<file path="config.mk">
export PLATFORM = asap7
export DESIGN_NAME = endnode_resp_ctrl
export DESIGN_NICKNAME = d
export VERILOG_FILES = /design/src/rtl/endnode_resp_ctrl.sv
export SDC_FILE = /design/constraint.sdc
export NUM_CORES = 1
export LEC_CHECK = 0
export BUFFER_PORTS_ARGS = -buffer_cell BUFx2_ASAP7_75t_R
export CAP_MARGIN = 20
export CORE_ASPECT_RATIO = 1.1
export CORE_UTILIZATION = 46
export CORNER = TC
export CTS_CLUSTER_DIAMETER = 15
export CTS_CLUSTER_SIZE = 40
export DETAILED_ROUTE_END_ITERATION = 10
export HOLD_SLACK_MARGIN = 8.0
export PLACE_DENSITY = 0.79
export SYNTH_ARGS = -nofsm -noshare
export SYNTH_HDL_FRONTEND = slang
export SYNTH_SLANG_ARGS = --single-unit
export TNS_END_PERCENT = 100
</file>
<file path="constraint.sdc">
# times in ps, capacitances in fF
create_clock -name CLK -period 550 [get_ports CLK]
set_input_delay 55 -clock CLK [delete_from_list [all_inputs] [get_ports CLK]]
set_output_delay 55 -clock CLK [all_outputs]
set_load 0.5 [all_outputs]
</file>
<file path="src/rtl/endnode_resp_ctrl.sv">
`default_nettype none
// ============================================================================
// Module   : endnode_resp_ctrl
// Purpose  : Link-level response controller for an endnode. Each received
//            packet is classified at rx_packet_done into ACK / NACK / RESEND /
//            ABORT, queued in a small in-order FIFO and drained to the tx PHY
//            manager over a valid/ready handshake. Per-ID retry counters and
//            saturating CRC-fail / resend / drop statistics are maintained.
// Ports    : CLK, nRST            clock, asynchronous active-low reset
//            rx_err               per-flit error pulse for the current packet
//            rx_packet_done       1-cycle end-of-packet pulse
//            rx_crc_ok            CRC verdict, valid with rx_packet_done
//            rx_pkt_id            packet ID, valid with rx_packet_done
//            rx_buf_full          receive buffer full, valid with rx_packet_done
//            clr_cnt              synchronous clear of the statistics counters
//            tx_resp_valid/ready  response handshake towards tx manager
//            tx_resp_code/id      FIFO head (0=ACK 1=NACK 2=RESEND 3=ABORT)
//            resp_fifo_full       FIFO holds RESP_DEPTH entries
//            crc_fail_cnt         packets ended with rx_crc_ok=0
//            resend_cnt           RESEND codes actually queued
//            resp_drop_cnt        responses lost because the FIFO was full
// Revision : 1.0  initial release
// ============================================================================
module endnode_resp_ctrl #(
  parameter int NUM_IDS    = 4,
  parameter int RESP_DEPTH = 4,
  parameter int MAX_RETRY  = 3,
  parameter int CNT_W      = 16,
  localparam int ID_W      = (NUM_IDS > 1) ? $clog2(NUM_IDS) : 1
) (
  input  logic             CLK,
  input  logic             nRST,
  input  logic             rx_err,
  input  logic             rx_packet_done,
  input  logic             rx_crc_ok,
  input  logic [ID_W-1:0]  rx_pkt_id,
  input  logic             rx_buf_full,
  input  logic             clr_cnt,
  output logic             tx_resp_valid,
  input  logic             tx_resp_ready,
  output logic [1:0]       tx_resp_code,
  output logic [ID_W-1:0]  tx_resp_id,
  output logic             resp_fifo_full,
  output logic [CNT_W-1:0] crc_fail_cnt,
  output logic [CNT_W-1:0] resend_cnt,
  output logic [CNT_W-1:0] resp_drop_cnt
);

  localparam int c_PTR_W = (RESP_DEPTH > 1) ? $clog2(RESP_DEPTH) : 1;
  localparam int c_RTY_W = (MAX_RETRY > 1) ? $clog2(MAX_RETRY + 1) : 1;

  localparam logic [1:0] c_ACK    = 2'd0;
  localparam logic [1:0] c_NACK   = 2'd1;
  localparam logic [1:0] c_RESEND = 2'd2;
  localparam logic [1:0] c_ABORT  = 2'd3;

  localparam logic [c_PTR_W-1:0] c_PTR_ONE   = {{(c_PTR_W-1){1'b0}}, 1'b1};
  localparam logic [c_PTR_W:0]   c_CNT_ONE   = {{c_PTR_W{1'b0}}, 1'b1};
  localparam logic [c_PTR_W:0]   c_DEPTH_CNT = RESP_DEPTH[c_PTR_W:0];
  localparam logic [c_RTY_W-1:0] c_RTY_ONE   = {{(c_RTY_W-1){1'b0}}, 1'b1};
  localparam logic [CNT_W-1:0]   c_STAT_ONE  = {{(CNT_W-1){1'b0}}, 1'b1};
  localparam logic [CNT_W-1:0]   c_STAT_MAX  = {CNT_W{1'b1}};

  // Registered state
  logic                  r_err_store;
  logic [c_RTY_W-1:0]    r_retry [NUM_IDS];
  logic [ID_W+1:0]       r_mem   [RESP_DEPTH];   // {code, id}
  logic [c_PTR_W-1:0]    r_wr_ptr;
  logic [c_PTR_W-1:0]    r_rd_ptr;
  logic [c_PTR_W:0]      r_count;
  logic [CNT_W-1:0]      r_crc_fail_cnt;
  logic [CNT_W-1:0]      r_resend_cnt;
  logic [CNT_W-1:0]      r_drop_cnt;

  // Combinational
  logic                  w_err_eff;
  logic                  w_fail;
  logic                  w_retry_left;
  logic [1:0]            w_code;
  logic                  w_empty;
  logic                  w_full;
  logic                  w_pop;
  logic                  w_push_acc;
  logic                  w_drop;

  assign w_err_eff    = r_err_store | rx_err;
  assign w_fail       = w_err_eff | ~rx_crc_ok;
  assign w_retry_left = (int'(r_retry[rx_pkt_id]) + 1) < MAX_RETRY;

  always_comb begin
    w_code = c_ACK;
    if (w_fail) begin
      w_code = w_retry_left ? c_RESEND : c_ABORT;
    end else if (rx_buf_full) begin
      w_code = c_NACK;
    end
  end

  assign w_empty    = (r_count == '0);
  assign w_full     = (r_count == c_DEPTH_CNT);
  assign w_pop      = ~w_empty & tx_resp_ready;
  // A pop in the same cycle frees the slot, so a full FIFO can still accept.
  assign w_push_acc = rx_packet_done & (~w_full | w_pop);
  assign w_drop     = rx_packet_done & w_full & ~w_pop;

  // Sticky error: an rx_err in the done cycle is consumed by that packet.
  always_ff @(posedge CLK or negedge nRST) begin
    if (!nRST) begin
      r_err_store <= 1'b0;
    end else if (rx_packet_done) begin
      r_err_store <= 1'b0;
    end else if (rx_err) begin
      r_err_store <= 1'b1;
    end
  end

  // Retry counters update on every classification, even when the response
  // itself is dropped.
  always_ff @(posedge CLK or negedge nRST) begin
    if (!nRST) begin
      for (int i = 0; i < NUM_IDS; i++) begin
        r_retry[i] <= '0;
      end
    end else if (rx_packet_done) begin
      if (w_code == c_RESEND) begin
        r_retry[rx_pkt_id] <= r_retry[rx_pkt_id] + c_RTY_ONE;
      end else begin
        r_retry[rx_pkt_id] <= '0;
      end
    end
  end

  // FIFO storage carries no reset; outputs are masked while empty.
  always_ff @(posedge CLK) begin
    if (w_push_acc) begin
      r_mem[r_wr_ptr] <= {w_code, rx_pkt_id};
    end
  end

  always_ff @(posedge CLK or negedge nRST) begin
    if (!nRST) begin
      r_wr_ptr <= '0;
      r_rd_ptr <= '0;
      r_count  <= '0;
    end else begin
      if (w_push_acc) begin
        r_wr_ptr <= r_wr_ptr + c_PTR_ONE;
      end
      if (w_pop) begin
        r_rd_ptr <= r_rd_ptr + c_PTR_ONE;
      end
      if (w_push_acc && !w_pop) begin
        r_count <= r_count + c_CNT_ONE;
      end else if (w_pop && !w_push_acc) begin
        r_count <= r_count - c_CNT_ONE;
      end
    end
  end

  // Saturating statistics; clear wins over a same-cycle increment.
  always_ff @(posedge CLK or negedge nRST) begin
    if (!nRST) begin
      r_crc_fail_cnt <= '0;
      r_resend_cnt   <= '0;
      r_drop_cnt     <= '0;
    end else if (clr_cnt) begin
      r_crc_fail_cnt <= '0;
      r_resend_cnt   <= '0;
      r_drop_cnt     <= '0;
    end else begin
      if (rx_packet_done && !rx_crc_ok && r_crc_fail_cnt != c_STAT_MAX) begin
        r_crc_fail_cnt <= r_crc_fail_cnt + c_STAT_ONE;
      end
      if (w_push_acc && w_code == c_RESEND && r_resend_cnt != c_STAT_MAX) begin
        r_resend_cnt <= r_resend_cnt + c_STAT_ONE;
      end
      if (w_drop && r_drop_cnt != c_STAT_MAX) begin
        r_drop_cnt <= r_drop_cnt + c_STAT_ONE;
      end
    end
  end

  assign tx_resp_valid  = ~w_empty;
  assign tx_resp_code   = w_empty ? 2'd0 : r_mem[r_rd_ptr][ID_W+1:ID_W];
  assign tx_resp_id     = w_empty ? '0   : r_mem[r_rd_ptr][ID_W-1:0];
  assign resp_fifo_full = w_full;
  assign crc_fail_cnt   = r_crc_fail_cnt;
  assign resend_cnt     = r_resend_cnt;
  assign resp_drop_cnt  = r_drop_cnt;

endmodule
`default_nettype wire

</file>
* After elaboration in Yosys (flattened, before gate mapping) *
Memory sizes are Yosys's and may differ from the RTL's.
Index checks and enable logic that the tools add are counted.

cells by class
  add/subtract/negate cells = 9
  magnitude comparators = 3
  bitwise gates (word level) = 14
  mux-type cells = 26
  equality and inequality tests = 5
  reductions and logical operators = 17

operator list
  cell                   number
  $mux 16                6
  $add 16x1->16 const B  3
  $ne 16x16->1 const B   3
  $mux 2                 8
  $reduce_bool 2->1      5
  $and 8x8->8            1
  $bwmux 8               1
  $logic_and 1x1->1      8
  $mux 8                 1
  $not 8->8              1
  $add 2x1->2 const B    3
  $mux 1                 6
  $mux 3                 2
  $and 1x1->1            4
  $bmux 2 s2             1
  $demux 2 s2            1
  $not 1->1              4
  $add 2x1->3 const B    1
  $add 3x1->3 const B    1
  $eq 3x3->1 const B     1
  $ge 3x3->1 const B     1
  $logic_not 1->1        3
  $logic_not 3->1        1
  $lt 3x1->1 const B     1
  5 further kinds        7

word-level totals
  output and inout bits = 54
  bits in writable memories = 16
  memories kept = 1
  register bits after elaboration = 64
  bits of input ports = 10

memory list
  memory  words  bits a word  rd ports  clocked after Yosys merged registers in  wr ports  line  text
  r_mem   4      4            1         0                                        1         67    logic [ID_W+1:0] r_mem [RESP_DEPTH];

* Logic depth before layout (Yosys ltp) *
Gate-level depths: netlist of run 1.

  depth in word-level cells = 13
  mapped depth = 8
  mapped depth without buffers = 6

* Worst setup path after synthesis of run 1 *
Ideal clock, no wire load.

  path type = register -> register
  start point = register r_resend_cnt[4], in the netlist resend_cnt[4]
  end point = register r_resend_cnt[8], in the netlist resend_cnt[8]
  arrival time = 301.5 ps
  required time = 530.0 ps
  stages on the path, launching flop included = 8
  clock period less this slack = 321.4 ps
  slack = 228.6 ps
  setup time = 20.0 ps
  cells stage by stage = DFFASRHQNx1 > OR5x1 > OR4x1 > NOR3x1 > OR4x1 > BUFx3 > OR3x1 > AND3x2

between the ends
  longest elaborated chain between the ends = 3

ends and longest elaborated chain
  item                                           line      text
  start, declared                                72        logic [CNT_W-1:0] r_resend_cnt;
  start signal, assigned                         175       r_resend_cnt <= r_resend_cnt + c_STAT_ONE;
  $add 16x1->16 or $ne 16x16->1 (tied branches)  175, 174
  $mux 16 or $logic_and 1x1->1 (tied branches)   174       if (w_push_acc && w_code == c_RESEND && r_resend_cnt != c_STAT_MAX) begin
  $mux 16 or $reduce_bool 2->1 (tied branches)   --

Parallel ways exist; a longest one is shown, timed or not. The select of a mux whose other input is x is not followed.
A chain may end at the register's enable or synchronous reset.

* Worst setup path in the final report of run 1 *
  start point = register r_rd_ptr[0]
  end point = output port tx_resp_code[1]

between the ends
  longest elaborated chain between the ends = 2

ends and longest elaborated chain
  item                    line  text
  start, declared         69    logic [c_PTR_W-1:0] r_rd_ptr;
  start signal, assigned  150   r_rd_ptr <= r_rd_ptr + c_PTR_ONE;
  $mem_v2 4x4             --
  $mux 2                  184   assign tx_resp_code = w_empty ? 2'd0 : r_mem[r_rd_ptr][ID_W+1:ID_W];
  end, declared           41    output logic [1:0] tx_resp_code,

Every way passes these cells.

==> impl_metrics.prom, run 1 <==
# TYPE chip_impl_metric gauge
chip_impl_metric{name="insertion_delay",unit="ps"} 64
chip_impl_metric{name="total_power",unit="W"} 0.000455
chip_impl_metric{name="dieWidth",unit="um"} 13.0
chip_impl_metric{name="seq_area",unit="um2"} 28.9
chip_impl_metric{name="detailedRoute.firstPassIterationCount",unit=""} 4
chip_impl_metric{name="floorplan.initialDensity",unit="%"} 47.4
chip_impl_metric{name="fin_worst_hold_slack",unit="ps"} 15.4
chip_impl_metric{name="ant_nets",unit=""} 0
chip_impl_info{name="clockRootBuffer",value="BUFx4_ASAP7_75t_R"} 1
chip_impl_metric{name="drt_wl_total",unit="mm"} 1.12
chip_impl_metric{name="post_route_setup_tns",unit="ps"} 0
chip_impl_metric{name="power.leakage",unit="nW"} 53.0
chip_impl_metric{name="ys.warnings.count",unit=""} 1
chip_impl_metric{name="synth_compound_gate_area_share",unit="%"} 13.1
chip_impl_metric{name="combinationalPowerShare",unit="%"} 32.0
chip_impl_metric{name="fillerInstances",unit=""} 694
chip_impl_metric{name="power.net_switching",unit="W"} 0.000156
chip_impl_info{name="crit-reg2reg-capture",value="resend_cnt[10]"} 1
chip_impl_info{name="cp_cell_sequence",value="INVx1 > NAND2x1 > OA211x2 > OA21x2 > BUFx2"} 1
chip_impl_metric{name="synthCells",unit=""} 453
chip_impl_metric{name="post_layout_utilization_of_the_core",unit="%"} 55.6
chip_impl_metric{name="synthToLayoutAreaGrowth",unit="%"} 17.4
chip_impl_metric{name="power_density",unit="mW/mm2"} 6280
chip_impl_info{name="synth-main-ff-cell",value="DFFASRHQNx1_ASAP7_75t_R"} 1
chip_impl_metric{name="yosys.area_share.xor_xnor",unit="%"} 4.77
chip_impl_metric{name="max_cap_violations",unit=""} 0
chip_impl_info{name="synth_comb_area_leader",value="simple AND/OR/NAND/NOR gates"} 1
chip_impl_info{name="outcome",value="completed"} 1
chip_impl_metric{name="pwr-share-clk",unit="%"} 24.6
chip_impl_metric{name="final_hold_viol_count",unit=""} 0
chip_impl_metric{name="synth-adder-area-share",unit="%"} 0
chip_impl_metric{name="m4_wirelength",unit="um"} 109
chip_impl_info{name="cts_tree",value="built"} 1
chip_impl_metric{name="synth_sequential_area_ratio",unit="%"} 46.9
chip_impl_metric{name="cpPeakStageDelay",unit="ps"} 112
chip_impl_metric{name="clockBufferDepth",unit=""} 2
chip_impl_metric{name="drt_initial_violations",unit=""} 113
chip_impl_info{name="post_synth_main_area_contributors",value="DFFASRHQNx1_ASAP7_75t_R 39%, DFFHQNx1_ASAP7_75t_R 7.6%, NAND2x1_ASAP7_75t_R 6.7%"} 1
chip_impl_metric{name="final-setup-viol-count",unit=""} 0
chip_impl_info{name="min-delay-start",value="rx_err"} 1
chip_impl_info{name="library_cell_occupying_the_most_area_in_the_post_synthesis_netlist",value="DFFASRHQNx1_ASAP7_75t_R"} 1
chip_impl_metric{name="multiInputGateArea",unit="um2"} 28.0
chip_impl_metric{name="die-height",unit="um"} 14.1
chip_impl_metric{name="die_area",unit="um2"} 184
chip_impl_metric{name="num_vias",unit=""} 4300
chip_impl_info{name="hold_path_class",value="in -> reg"} 1
chip_impl_metric{name="cts_buffers",unit=""} 9
chip_impl_metric{name="groute.usage.overall",unit="%"} 7.81
chip_impl_metric{name="post_route_cells_drive_above_1_share",unit="%"} 28.8
chip_impl_metric{name="fp.coreArea",unit="um2"} 130
chip_impl_metric{name="htreeDepth",unit=""} 3
chip_impl_info{name="rsz0062_at_grt",value="no"} 1
chip_impl_metric{name="post-route-min-period",unit="ps"} 370
chip_impl_metric{name="synth_cell_type_count",unit=""} 28
chip_impl_metric{name="worst-endpoint-required",unit="ps"} 495
chip_impl_metric{name="globalplace.congestion",unit=""} 0.544
chip_impl_metric{name="number_of_global_route_vias_before_repair",unit=""} 4065
chip_impl_info{name="worst_setup_path_startpoint",value="r_rd_ptr[0]"} 1
chip_impl_metric{name="sw_frac_of_total",unit="%"} 34.2
chip_impl_metric{name="reg_to_reg_setup_timing_slack",unit="ps"} 194
chip_impl_metric{name="seq_power_share",unit="%"} 43.4
chip_impl_info{name="hold_end",value="r_err_store"} 1
chip_impl_metric{name="cp_max_fanout",unit=""} 15
chip_impl_metric{name="layout_setup_ws",unit="ps"} 180
chip_impl_metric{name="timing.hold.worst_path_depth",unit=""} 2
chip_impl_metric{name="maxClockFrequency",unit="MHz"} 2700
chip_impl_metric{name="antenna_cells_inserted",unit=""} 0
chip_impl_metric{name="final_nets",unit=""} 588
chip_impl_metric{name="post-synth-top-area-fraction",unit="%"} 39.3
chip_impl_metric{name="dpl_worst_slack",unit="ps"} 183
chip_impl_metric{name="numPortBuffers",unit=""} 63
chip_impl_metric{name="fin_skew",unit="ps"} 3.76
chip_impl_metric{name="wl_m2",unit="um"} 409
chip_impl_info{name="timing.critical_path.slowest_stage_cell",value="DFFASRHQNx1_ASAP7_75t_R"} 1
chip_impl_metric{name="vdd_drop_max",unit="uV"} 3650
chip_impl_info{name="worstReg2RegStart",value="resend_cnt[4]"} 1
chip_impl_metric{name="ys_async_sr_fraction",unit="%"} 80.0
chip_impl_info{name="crit_path_start_kind",value="register"} 1
chip_impl_metric{name="grt_max_degree",unit=""} 58
chip_impl_metric{name="avgRoutedWirePerCell",unit="um"} 1.67
chip_impl_metric{name="drt_drc_violations_left",unit=""} 0
chip_impl_metric{name="grt.overflow.total",unit=""} 0
chip_impl_metric{name="avgViaCountPerCell",unit=""} 6.41
chip_impl_info{name="crit_type",value="reg -> out"} 1
chip_impl_metric{name="first_pass_grt_wire_length",unit="mm"} 1.87
chip_impl_metric{name="slew_headroom",unit="%"} 21.8
chip_impl_metric{name="syn-mean-instance-area",unit="um2"} 0.136
chip_impl_metric{name="power.internal",unit="W"} 0.000299
chip_impl_metric{name="pin_count",unit=""} 64
chip_impl_metric{name="row_count",unit=""} 44
chip_impl_metric{name="synth-simple-area-share",unit="%"} 27.5
chip_impl_metric{name="rr_worst_depth",unit=""} 6
chip_impl_metric{name="synth_area",unit="um2"} 61.7
chip_impl_metric{name="hpwl_detailed",unit="um"} 829
chip_impl_metric{name="dr_wl_m3",unit="um"} 557
chip_impl_info{name="worstSetupEndpointType",value="output port"} 1
chip_impl_metric{name="synth_seq_cells",unit=""} 80
chip_impl_metric{name="timing.critical_path.arrival",unit="ps"} 315
chip_impl_metric{name="tightest_slew",unit="ps"} 250
chip_impl_metric{name="path_clk_slew",unit="ps"} 25
chip_impl_metric{name="portion_of_the_clock_cycle_consumed_by_the_worst_path_in_the_final_layout",unit="%"} 67.3
chip_impl_metric{name="final_max_slew_viol_count",unit=""} 0
chip_impl_metric{name="sink_count",unit=""} 80
[cells by family (layout without fill, tap and decap cells)]
logic type | after synthesis | after routing
other | 1 | 64
XOR/XNOR | 18 | 18
flip-flops | 80 | 80
AND/OR/NAND/NOR | 184 | 184
AO/OA/AOI/OAI | 76 | 76
buffers and inverters | 94 | 161
[cell type report]
| class | count | share of cell area, % |
|---|---|---|
| Sequential cell | 80 | 39.9 |
| Multi-Input combinational cell | 278 | 38.7 |
| Timing Repair Buffer | 68 | 6.89 |
| Inverter | 77 | 4.67 |
| Tie cell | 64 | 3.87 |
| Tap cell | 88 | 3.54 |
| Clock buffer | 12 | 1.99 |
| Clock inverter | 4 | 0.443 |
[power groups by stage]
stage	logic (W)	clock network [W]	registers, W
6_report	0.000146	0.000112	0.000197
5_1_grt	0.000154	0.000119	0.000200
4_1_cts	0.000146	0.000113	0.000197
3_5_place_dp	0.000145	0	0.000202
3_3_place_gp	0.000143	0	0.000201
2_1_floorplan	0.000131	0	0.000193
[worst max-delay path by stage]
stage / end / slack (ps) / depth (start not counted)
floorplan: resend_cnt[8] / 229 / 7
global placement: resend_cnt[11] / 190 / 7
detailed placement: resend_cnt[11] / 183 / 7
CTS: tx_resp_code[1] / 178 / 5
global route: tx_resp_code[1] / 168 / 5
finish: tx_resp_code[1] / 180 / 5
[per-stage QoR]
step	instances	area, um2
finish	671	72.4
floorplan	516	64.4
global placement	652	70.4
CTS	671	72.4
global route	671	72.4
detailed placement	652	70.4
[cell usage after synthesis, types with 2 or more instances]
master	instances
OA21x2_ASAP7_75t_R	25
DFFHQNx1_ASAP7_75t_R	16
AO21x1_ASAP7_75t_R	15
OR3x1_ASAP7_75t_R	33
AND3x1_ASAP7_75t_R	32
DFFASRHQNx1_ASAP7_75t_R	64
XNOR2x1_ASAP7_75t_R	4
NOR3x1_ASAP7_75t_R	3
OR5x1_ASAP7_75t_R	9
NOR2x1_ASAP7_75t_R	16
OR2x2_ASAP7_75t_R	7
INVx1_ASAP7_75t_R	76
OR4x2_ASAP7_75t_R	2
NAND2x1_ASAP7_75t_R	47
OA211x2_ASAP7_75t_R	16
OAI21x1_ASAP7_75t_R	13
BUFx3_ASAP7_75t_R	2
AOI21x1_ASAP7_75t_R	7
XNOR2x2_ASAP7_75t_R	14
BUFx2_ASAP7_75t_R	14
AND3x2_ASAP7_75t_R	2
AND2x2_ASAP7_75t_R	15
OR4x1_ASAP7_75t_R	16
[worst max-delay path, delay by kind of cell, from the launching register on]
family          cells  cell delay (ps)
flops               1              112
simple gates        1               13
buf+inv             2               65
compound gates      2               60
[cells in the final DEF (no fill, tap or decap), types with 9 or more instances in the layout]
cell,Yosys,layout
INVx1_ASAP7_75t_R,76,76
BUFx2_ASAP7_75t_R,14,66
DFFASRHQNx1_ASAP7_75t_R,64,64
TIEHIx1_ASAP7_75t_R,1,64
NAND2x1_ASAP7_75t_R,47,47
OR3x1_ASAP7_75t_R,33,33
AND3x1_ASAP7_75t_R,32,32
OA21x2_ASAP7_75t_R,25,25
OA211x2_ASAP7_75t_R,16,16
OR4x1_ASAP7_75t_R,16,16
NOR2x1_ASAP7_75t_R,16,16
DFFHQNx1_ASAP7_75t_R,16,16
AO21x1_ASAP7_75t_R,15,15
AND2x2_ASAP7_75t_R,15,15
XNOR2x2_ASAP7_75t_R,14,14
OAI21x1_ASAP7_75t_R,13,13
OR5x1_ASAP7_75t_R,9,9
BUFx4_ASAP7_75t_R,0,9
[registers in the layout, indices dropped and copies added, names as in the netlist]
register / cells
r_mem: 16
r_count: 3
resend_cnt: 16
r_err_store: 1
resp_drop_cnt: 16
r_wr_ptr: 2
crc_fail_cnt: 16
r_rd_ptr: 2
r_retry: 8
[metal layers]
layer / part of all wire [%] / GRT usage [%] / vias to the layer above
M1: - / - / 1673
M2: 37 / 17.4 / 2374
M3: 50 / 15.2 / 213
M4: 9.7 / 2.81 / 40
M5: 3.7 / 3.01 / 0
M6: 0 / 0 / 0
M7: 0 / 0 / -
[timing repair]
action	in CTS	in global routing
hold buffers	3	0
endpoints found under the hold margin	10	0
setup buffers	0	0
gates resized for setup	0	0
No activity file was read; power rests on OpenSTA's default activity.
==> inputs of run 2 (changes only) <==
--- a/config.mk
+++ b/config.mk
@@ -5,6 +5,7 @@
 export SDC_FILE = /design/constraint.sdc
 export NUM_CORES = 1
 export LEC_CHECK = 0
+export ABC_AREA = 1
 export BUFFER_PORTS_ARGS = -buffer_cell BUFx2_ASAP7_75t_R
 export CAP_MARGIN = 20
 export CORE_ASPECT_RATIO = 1.1
@@ -14,7 +15,7 @@
 export CTS_CLUSTER_SIZE = 40
 export DETAILED_ROUTE_END_ITERATION = 10
 export HOLD_SLACK_MARGIN = 8.0
-export PLACE_DENSITY = 0.79
+export PLACE_DENSITY = 0.8
 export SYNTH_ARGS = -nofsm -noshare
 export SYNTH_HDL_FRONTEND = slang
 export SYNTH_SLANG_ARGS = --single-unit
==> constraint.sdc (replaced) <==
# times in ps, capacitances in fF
create_clock -name CLK -period 340 [get_ports CLK]
set_input_delay 34 -clock CLK [delete_from_list [all_inputs] [get_ports CLK]]
set_output_delay 34 -clock CLK [all_outputs]
set_load 0.5 [all_outputs]
==> impl_metrics.prom, run 2 <==
# TYPE chip_impl_metric gauge
chip_impl_info{name="outcome",value="completed"} 1
chip_impl_metric{name="num_vias",unit=""} 5152
chip_impl_metric{name="avgViaCountPerCell",unit=""} 6.28
chip_impl_metric{name="syn-mean-instance-area",unit="um2"} 0.129
chip_impl_metric{name="cts_buffers",unit=""} 9
chip_impl_info{name="rsz0062_at_grt",value="no"} 1
chip_impl_metric{name="m4_wirelength",unit="um"} 138
chip_impl_metric{name="first_pass_grt_wire_length",unit="mm"} 2.28
chip_impl_info{name="synth.cells.most_frequent",value="89 x NOR2x1_ASAP7_75t_R, 83 x INVx1_ASAP7_75t_R, 65 x NAND2x1_ASAP7_75t_R, 64 x DFFASRHQNx1_ASAP7_75t_R, 43 x AOI21x1_ASAP7_75t_R"} 1
chip_impl_info{name="timing.critical_path.slowest_stage_cell",value="DFFASRHQNx1_ASAP7_75t_R"} 1
chip_impl_metric{name="timing.critical_path.arrival",unit="ps"} 348
chip_impl_metric{name="placed_area",unit="um2"} 84.4
chip_impl_metric{name="ant_nets",unit=""} 0
chip_impl_metric{name="post_route_cells_drive_above_1_share",unit="%"} 25.9
chip_impl_metric{name="groute.usage.overall",unit="%"} 8.21
chip_impl_metric{name="synthToLayoutAreaGrowth",unit="%"} 15.4
chip_impl_info{name="most-common-layout-cells",value="89 x NOR2x1_ASAP7_75t_R, 84 x INVx1_ASAP7_75t_R, 71 x BUFx2_ASAP7_75t_R"} 1
chip_impl_metric{name="pwr-share-clk",unit="%"} 20.5
chip_impl_metric{name="drt_wl_total",unit="mm"} 1.39
chip_impl_metric{name="drt_initial_violations",unit=""} 99
chip_impl_metric{name="portion_of_the_clock_cycle_consumed_by_the_worst_path_in_the_final_layout",unit="%"} 88.7
chip_impl_metric{name="fin_skew",unit="ps"} 4.56
chip_impl_metric{name="critical_path.n_buffers_inverters",unit=""} 0
chip_impl_metric{name="final_max_slew_viol_count",unit=""} 0
chip_impl_metric{name="fp.coreArea",unit="um2"} 160
chip_impl_metric{name="sw_frac_of_total",unit="%"} 38.1
chip_impl_metric{name="ys_async_sr_fraction",unit="%"} 80.0
chip_impl_info{name="cp_cell_sequence",value="NOR2x2 > NAND2x2 > NOR2x2 > AOI21x1 > NAND2x1 > AND2x2 > NOR2x1"} 1
chip_impl_metric{name="cp_max_fanout",unit=""} 9
chip_impl_metric{name="maxClockFrequency",unit="MHz"} 3320
chip_impl_metric{name="tightest_slew",unit="ps"} 135
chip_impl_metric{name="synth_sequential_area_ratio",unit="%"} 38.6
chip_impl_info{name="hold_path_class",value="in -> reg"} 1
chip_impl_info{name="layout_commonest_cell",value="NOR2x1_ASAP7_75t_R"} 1
chip_impl_metric{name="final_hold_viol_count",unit=""} 0
chip_impl_metric{name="seq_power_share",unit="%"} 39.9
chip_impl_metric{name="synth_seq_cells",unit=""} 80
chip_impl_metric{name="post_route_setup_tns",unit="ps"} 0
chip_impl_info{name="crit_path_start_kind",value="register"} 1
chip_impl_metric{name="wl_m2",unit="um"} 495
chip_impl_metric{name="drt_drc_violations_left",unit=""} 0
chip_impl_metric{name="path_clk_slew",unit="ps"} 26
chip_impl_info{name="post_synth_main_area_contributors",value="DFFASRHQNx1_ASAP7_75t_R 32%, NOR2x1_ASAP7_75t_R 10%, NAND2x1_ASAP7_75t_R 7.6%"} 1
chip_impl_info{name="count_leader_synth",value="NOR2x1_ASAP7_75t_R"} 1
chip_impl_metric{name="number_of_global_route_vias_before_repair",unit=""} 5020
chip_impl_metric{name="final-setup-viol-count",unit=""} 0
chip_impl_metric{name="rr_worst_depth",unit=""} 7
chip_impl_metric{name="power.net_switching",unit="W"} 0.000301
chip_impl_metric{name="dieWidth",unit="um"} 14.2
chip_impl_metric{name="finalInstanceArea",unit="um2"} 86.5
chip_impl_metric{name="grt_max_degree",unit=""} 34
chip_impl_metric{name="insertion_delay",unit="ps"} 66
chip_impl_info{name="cts_tree",value="built"} 1
chip_impl_info{name="critical_path.top_delay_family",value="simple AND/OR/NAND/NOR gates"} 1
chip_impl_metric{name="cts_resized",unit=""} 0
chip_impl_metric{name="numPortBuffers",unit=""} 63
chip_impl_metric{name="cts_setup_buffers",unit=""} 0
chip_impl_metric{name="combinationalPowerShare",unit="%"} 39.7
chip_impl_info{name="library_cell_occupying_the_most_area_in_the_post_synthesis_netlist",value="DFFASRHQNx1_ASAP7_75t_R"} 1
chip_impl_metric{name="power.leakage",unit="nW"} 61.4
chip_impl_metric{name="globalplace.congestion",unit=""} 0.564
chip_impl_info{name="top_layer",value="M5"} 1
chip_impl_metric{name="synth_cell_type_count",unit=""} 35
chip_impl_metric{name="synth_area",unit="um2"} 75.0
chip_impl_info{name="worstSetupEndpointType",value="register"} 1
chip_impl_info{name="clockRootBuffer",value="BUFx4_ASAP7_75t_R"} 1
chip_impl_metric{name="max_cap_violations",unit=""} 0
chip_impl_metric{name="timing.hold.worst_path_depth",unit=""} 3
chip_impl_metric{name="slew_headroom",unit="%"} 57.7
chip_impl_metric{name="dr_wl_m3",unit="um"} 715
chip_impl_metric{name="detailedRoute.firstPassIterationCount",unit=""} 4
chip_impl_metric{name="row_count",unit=""} 49
chip_impl_metric{name="worst-path-stages",unit=""} 7
chip_impl_info{name="critical-path-top-cell-by-count",value="NOR2x2_ASAP7_75t_R"} 1
chip_impl_metric{name="antenna_cells_inserted",unit=""} 0
chip_impl_info{name="synth-main-ff-cell",value="DFFASRHQNx1_ASAP7_75t_R"} 1
chip_impl_metric{name="cpPeakStageDelay",unit="ps"} 77
chip_impl_metric{name="power.internal",unit="W"} 0.000489
chip_impl_metric{name="vdd_drop_max",unit="uV"} 3250
chip_impl_metric{name="post-route-min-period",unit="ps"} 302
chip_impl_metric{name="post-synth-top-area-fraction",unit="%"} 32.4
chip_impl_metric{name="htreeDepth",unit=""} 3
chip_impl_metric{name="final_nets",unit=""} 727
chip_impl_metric{name="hpwl_detailed",unit="mm"} 1.07
chip_impl_metric{name="clockBufferDepth",unit=""} 2
chip_impl_metric{name="grt.overflow.total",unit=""} 0
chip_impl_metric{name="pin_count",unit=""} 64
chip_impl_info{name="crit_type",value="reg -> reg"} 1
chip_impl_metric{name="sink_count",unit=""} 80
chip_impl_metric{name="die_area",unit="um2"} 218
chip_impl_metric{name="die-height",unit="um"} 15.4
chip_impl_metric{name="worst-endpoint-required",unit="ps"} 386
chip_impl_metric{name="floorplan.initialDensity",unit="%"} 46.8
chip_impl_metric{name="synthCells",unit=""} 580
chip_impl_metric{name="avgRoutedWirePerCell",unit="um"} 1.70
chip_impl_metric{name="ys.warnings.count",unit=""} 1
chip_impl_metric{name="power_density",unit="mW/mm2"} 9140
## run 2: area by class of cell
type,instances,area [um2]
timing repair buffer,79,5.99
fill,816,73.6
sequential,80,28.9
inverter,92,4.16
multi-input combinational,391,40.3
clock inverter,6,0.452
tie,64,2.80
tap,98,2.86
clock buffer,10,1.04
## run 2: worst register-to-register path, stage by stage (launching register included)
cell                     delay, ps
DFFASRHQNx1_ASAP7_75t_R         77
NOR2x2_ASAP7_75t_R              29
NAND2x2_ASAP7_75t_R             25
NOR2x2_ASAP7_75t_R              24
AOI21x1_ASAP7_75t_R             50
NAND2x1_ASAP7_75t_R             37
AND2x2_ASAP7_75t_R              32
NOR2x1_ASAP7_75t_R              11
## run 2: worst paths after layout
kind / slack, ps / end / start
max: 38 / crc_fail_cnt[12] / crc_fail_cnt[0]
max reg2reg: 38 / crc_fail_cnt[12] / crc_fail_cnt[0]
max in group asynchronous: 226 / resp_drop_cnt[15] / nRST
min reg2reg: 58 / crc_fail_cnt[15] / crc_fail_cnt[15]
min: 10 / resend_cnt[5] / clr_cnt
min in group asynchronous: 18 / resp_drop_cnt[13] / nRST
## run 2: per-stage QoR
stage               cells  hold slack (ps)  setup WS, ps  total power (W)  utilization, %
floorplan             643             12.8          60.8         0.000589               -
global placement      796             58.8          46.3         0.000628            52.7
detailed placement    796             59.9          41.9         0.000634            52.7
CTS                   820             8.35          39.4         0.000796            54.0
global route          820             8.90          27.4         0.000825            54.0
finish                820             10.4          38.3         0.000791            54.0
## run 2: cells by family after synthesis
family	after synthesis	share of synthesized area [%]
buffers and inverters	108	7.64
other	1	0.0584
DFF	80	38.6
and+or+nand+nor	248	32.2
xor gates and xnor gates	11	2.35
AOI/OAI and AO/OA	132	19.1
## run 2: layer usage
| layer | up-vias | GRT usage [%] |
|---|---|---|
| M1 | 2028 | - |
| M2 | 2808 | 17.4 |
| M3 | 271 | 17.1 |
| M4 | 45 | 3.03 |
| M5 | 0 | 2.50 |
| M6 | 0 | 0 |
| M7 | - | 0 |
## run 2: power by group through the flow
| stage | Sequential (W) | Clock [W] | Combinational, W |
|---|---|---|---|
| 5_1_grt | 0.000319 | 0.000176 | 0.000330 |
| 2_1_floorplan | 0.000319 | 0 | 0.000270 |
| 3_3_place_gp | 0.000322 | 0 | 0.000306 |
| 4_1_cts | 0.000315 | 0.000166 | 0.000314 |
| 6_report | 0.000315 | 0.000162 | 0.000314 |
| 3_5_place_dp | 0.000323 | 0 | 0.000311 |
## run 2: what timing repair did
item	in CTS	in global routing
setup endpoints to repair	0	0
hold endpoints to repair	38	0
hold buffers	8	0
==> inputs of run 3 (changes only) <==
--- a/config.mk
+++ b/config.mk
@@ -15,7 +15,8 @@
 export CTS_CLUSTER_SIZE = 40
 export DETAILED_ROUTE_END_ITERATION = 10
 export HOLD_SLACK_MARGIN = 8.0
-export PLACE_DENSITY = 0.8
+export PLACE_DENSITY = 0.76
+export REMOVE_ABC_BUFFERS = 1
 export SYNTH_ARGS = -nofsm -noshare
 export SYNTH_HDL_FRONTEND = slang
 export SYNTH_SLANG_ARGS = --single-unit
==> impl_metrics.prom, run 3 (synthesis gave the netlist of run 2 again) <==
# TYPE chip_impl_metric gauge
chip_impl_metric{name="maxClockFrequency",unit="MHz"} 3280
chip_impl_metric{name="ant_nets",unit=""} 0
chip_impl_metric{name="cts_buffers",unit=""} 9
chip_impl_metric{name="numPortBuffers",unit=""} 63
chip_impl_info{name="worstReg2RegStart",value="resp_drop_cnt[0]"} 1
chip_impl_metric{name="synthToLayoutAreaGrowth",unit="%"} 16.1
chip_impl_info{name="layout_commonest_cell",value="NOR2x1_ASAP7_75t_R"} 1
chip_impl_metric{name="groute.usage.overall",unit="%"} 8.09
chip_impl_metric{name="avgViaCountPerCell",unit=""} 6.26
chip_impl_info{name="most-common-layout-cells",value="89 x NOR2x1_ASAP7_75t_R, 83 x INVx1_ASAP7_75t_R, 73 x BUFx2_ASAP7_75t_R"} 1
chip_impl_metric{name="dr_wl_m3",unit="um"} 725
chip_impl_metric{name="wl_m2",unit="um"} 482
chip_impl_info{name="outcome",value="completed"} 1
chip_impl_metric{name="final_hold_viol_count",unit=""} 0
chip_impl_metric{name="detailedRoute.firstPassIterationCount",unit=""} 3
chip_impl_metric{name="insertion_delay",unit="ps"} 65
chip_impl_metric{name="globalplace.congestion",unit=""} 0.563
chip_impl_metric{name="antenna_cells_inserted",unit=""} 0
chip_impl_metric{name="timing.hold.worst_path_depth",unit=""} 3
chip_impl_metric{name="cts_setup_buffers",unit=""} 0
chip_impl_metric{name="place.detailed.instances",unit=""} 798
chip_impl_info{name="hold_end",value="r_err_store"} 1
chip_impl_metric{name="grt_max_degree",unit=""} 56
chip_impl_metric{name="final_cells",unit=""} 822
chip_impl_metric{name="drt_drc_violations_left",unit=""} 0
chip_impl_metric{name="slew_headroom",unit="%"} 67.7
chip_impl_metric{name="avgRoutedWirePerCell",unit="um"} 1.67
chip_impl_info{name="cts_tree",value="built"} 1
chip_impl_metric{name="drt_initial_violations",unit=""} 100
chip_impl_metric{name="dieWidth",unit="um"} 14.2
chip_impl_info{name="rsz0062_at_grt",value="no"} 1
chip_impl_metric{name="pin_count",unit=""} 64
chip_impl_metric{name="multiInputGateArea",unit="um2"} 40.3
chip_impl_info{name="crit_path_start_kind",value="register"} 1
chip_impl_metric{name="cp_max_fanout",unit=""} 8
chip_impl_metric{name="worst-endpoint-required",unit="ps"} 385
chip_impl_metric{name="drt_wl_total",unit="mm"} 1.37
chip_impl_metric{name="hpwl_detailed",unit="mm"} 1.07
chip_impl_metric{name="post-route-min-period",unit="ps"} 305
chip_impl_info{name="worstSetupEndpointType",value="register"} 1
chip_impl_metric{name="tightest_slew",unit="ps"} 103
chip_impl_metric{name="first_pass_grt_wire_length",unit="mm"} 2.28
chip_impl_metric{name="clockBufferDepth",unit=""} 2
chip_impl_info{name="top_layer",value="M5"} 1
chip_impl_metric{name="ctsHoldBuffers",unit=""} 8
chip_impl_metric{name="cts_resized",unit=""} 0
chip_impl_info{name="clockRootBuffer",value="BUFx4_ASAP7_75t_R"} 1
chip_impl_metric{name="row_count",unit=""} 49
chip_impl_metric{name="die-height",unit="um"} 15.4
chip_impl_metric{name="path_clk_slew",unit="ps"} 26
chip_impl_metric{name="portion_of_the_clock_cycle_consumed_by_the_worst_path_in_the_final_layout",unit="%"} 89.6
chip_impl_metric{name="floorplan.initialDensity",unit="%"} 46.8
chip_impl_info{name="crit-reg2reg-capture",value="resp_drop_cnt[12]"} 1
chip_impl_metric{name="fin_skew",unit="ps"} 5.03
chip_impl_metric{name="sink_count",unit=""} 80
chip_impl_info{name="hold_path_class",value="in -> reg"} 1
chip_impl_metric{name="total_power",unit="W"} 0.000820
chip_impl_info{name="crit_type",value="reg -> reg"} 1
chip_impl_metric{name="reg_to_reg_setup_timing_slack",unit="ps"} 35
chip_impl_metric{name="post_layout_utilization_of_the_core",unit="%"} 54.4
chip_impl_metric{name="final_nets",unit=""} 729
chip_impl_metric{name="fillerInstances",unit=""} 847
chip_impl_metric{name="htreeDepth",unit=""} 3
chip_impl_metric{name="m4_wirelength",unit="um"} 109
chip_impl_metric{name="grt.overflow.total",unit=""} 0
chip_impl_metric{name="seq_area",unit="um2"} 28.9
chip_impl_metric{name="vdd_drop_max",unit="uV"} 3140
chip_impl_metric{name="power_density",unit="mW/mm2"} 9430
chip_impl_metric{name="post_route_cells_drive_above_1_share",unit="%"} 26.2
chip_impl_info{name="min-delay-start",value="rx_packet_done"} 1
chip_impl_metric{name="fp.coreArea",unit="um2"} 160
chip_impl_metric{name="num_vias",unit=""} 5147
chip_impl_metric{name="final_max_slew_viol_count",unit=""} 0
chip_impl_metric{name="rr_worst_depth",unit=""} 7
chip_impl_metric{name="final-setup-viol-count",unit=""} 0
chip_impl_metric{name="number_of_global_route_vias_before_repair",unit=""} 5147
chip_impl_metric{name="timing.critical_path.arrival",unit="ps"} 349
chip_impl_metric{name="die_area",unit="um2"} 218
chip_impl_metric{name="max_cap_violations",unit=""} 0
chip_impl_metric{name="post_route_setup_tns",unit="ps"} 0
chip_impl_metric{name="power.leakage",unit="nW"} 62.2
-- run 3: cell type report --
cell class,count,share of cell area (%)
Tie cell,64,3.22
Timing Repair Buffer,81,7.02
Inverter,92,4.78
Sequential cell,80,33.2
Clock buffer,15,2.09
Clock inverter,1,0.0838
Multi-Input combinational cell,391,46.3
Tap cell,98,3.28
-- run 3: per-stage QoR --
stage,hold slack [ps],area (um2),setup WS (ps)
2_1_floorplan,12.8,76.1,20.0
3_3_place_gp,37.9,84.5,41.7
3_5_place_dp,38.5,84.5,37.2
4_1_cts,9.07,87.0,36.7
5_1_grt,8.56,87.0,23.5
6_report,9.56,87.0,35.5
-- run 3: worst max-delay path by stage --
stage	from	to	cells after the start
CTS	resp_drop_cnt[0]	resp_drop_cnt[12]	7
global placement	resp_drop_cnt[0]	resp_drop_cnt[11]	7
global route	resp_drop_cnt[0]	resp_drop_cnt[11]	7
finish	resp_drop_cnt[0]	resp_drop_cnt[12]	7
floorplan	resp_drop_cnt[0]	resp_drop_cnt[1]	7
detailed placement	resp_drop_cnt[0]	resp_drop_cnt[11]	7
-- run 3: power by group --
part           leakage [nW]  switching (W)  internal [W]  total (W)
Clock                  2.38      0.0000938     0.0000985   0.000192
Sequential             13.2      0.0000361      0.000278   0.000315
Combinational          46.5       0.000163      0.000150   0.000313
Total                  62.2       0.000293      0.000527   0.000820
-- run 3: critical path: stages (launching register included) --
cell	delay, ps
DFFASRHQNx1_ASAP7_75t_R	81
NOR2x2_ASAP7_75t_R	29
NAND2x2_ASAP7_75t_R	29
NOR2x2_ASAP7_75t_R	27
AOI21x1_ASAP7_75t_R	45
BUFx3_ASAP7_75t_R	43
NAND3x1_ASAP7_75t_R	15
AOI21x1_ASAP7_75t_R	14
-- run 3: layer usage --
layer | track usage [%] | up-vias
M7 | 0 | -
M6 | 0 | 0
M5 | 3.06 | 0
M4 | 2.01 | 52
M3 | 17.4 | 229
M2 | 16.8 | 2833
M1 | - | 2033
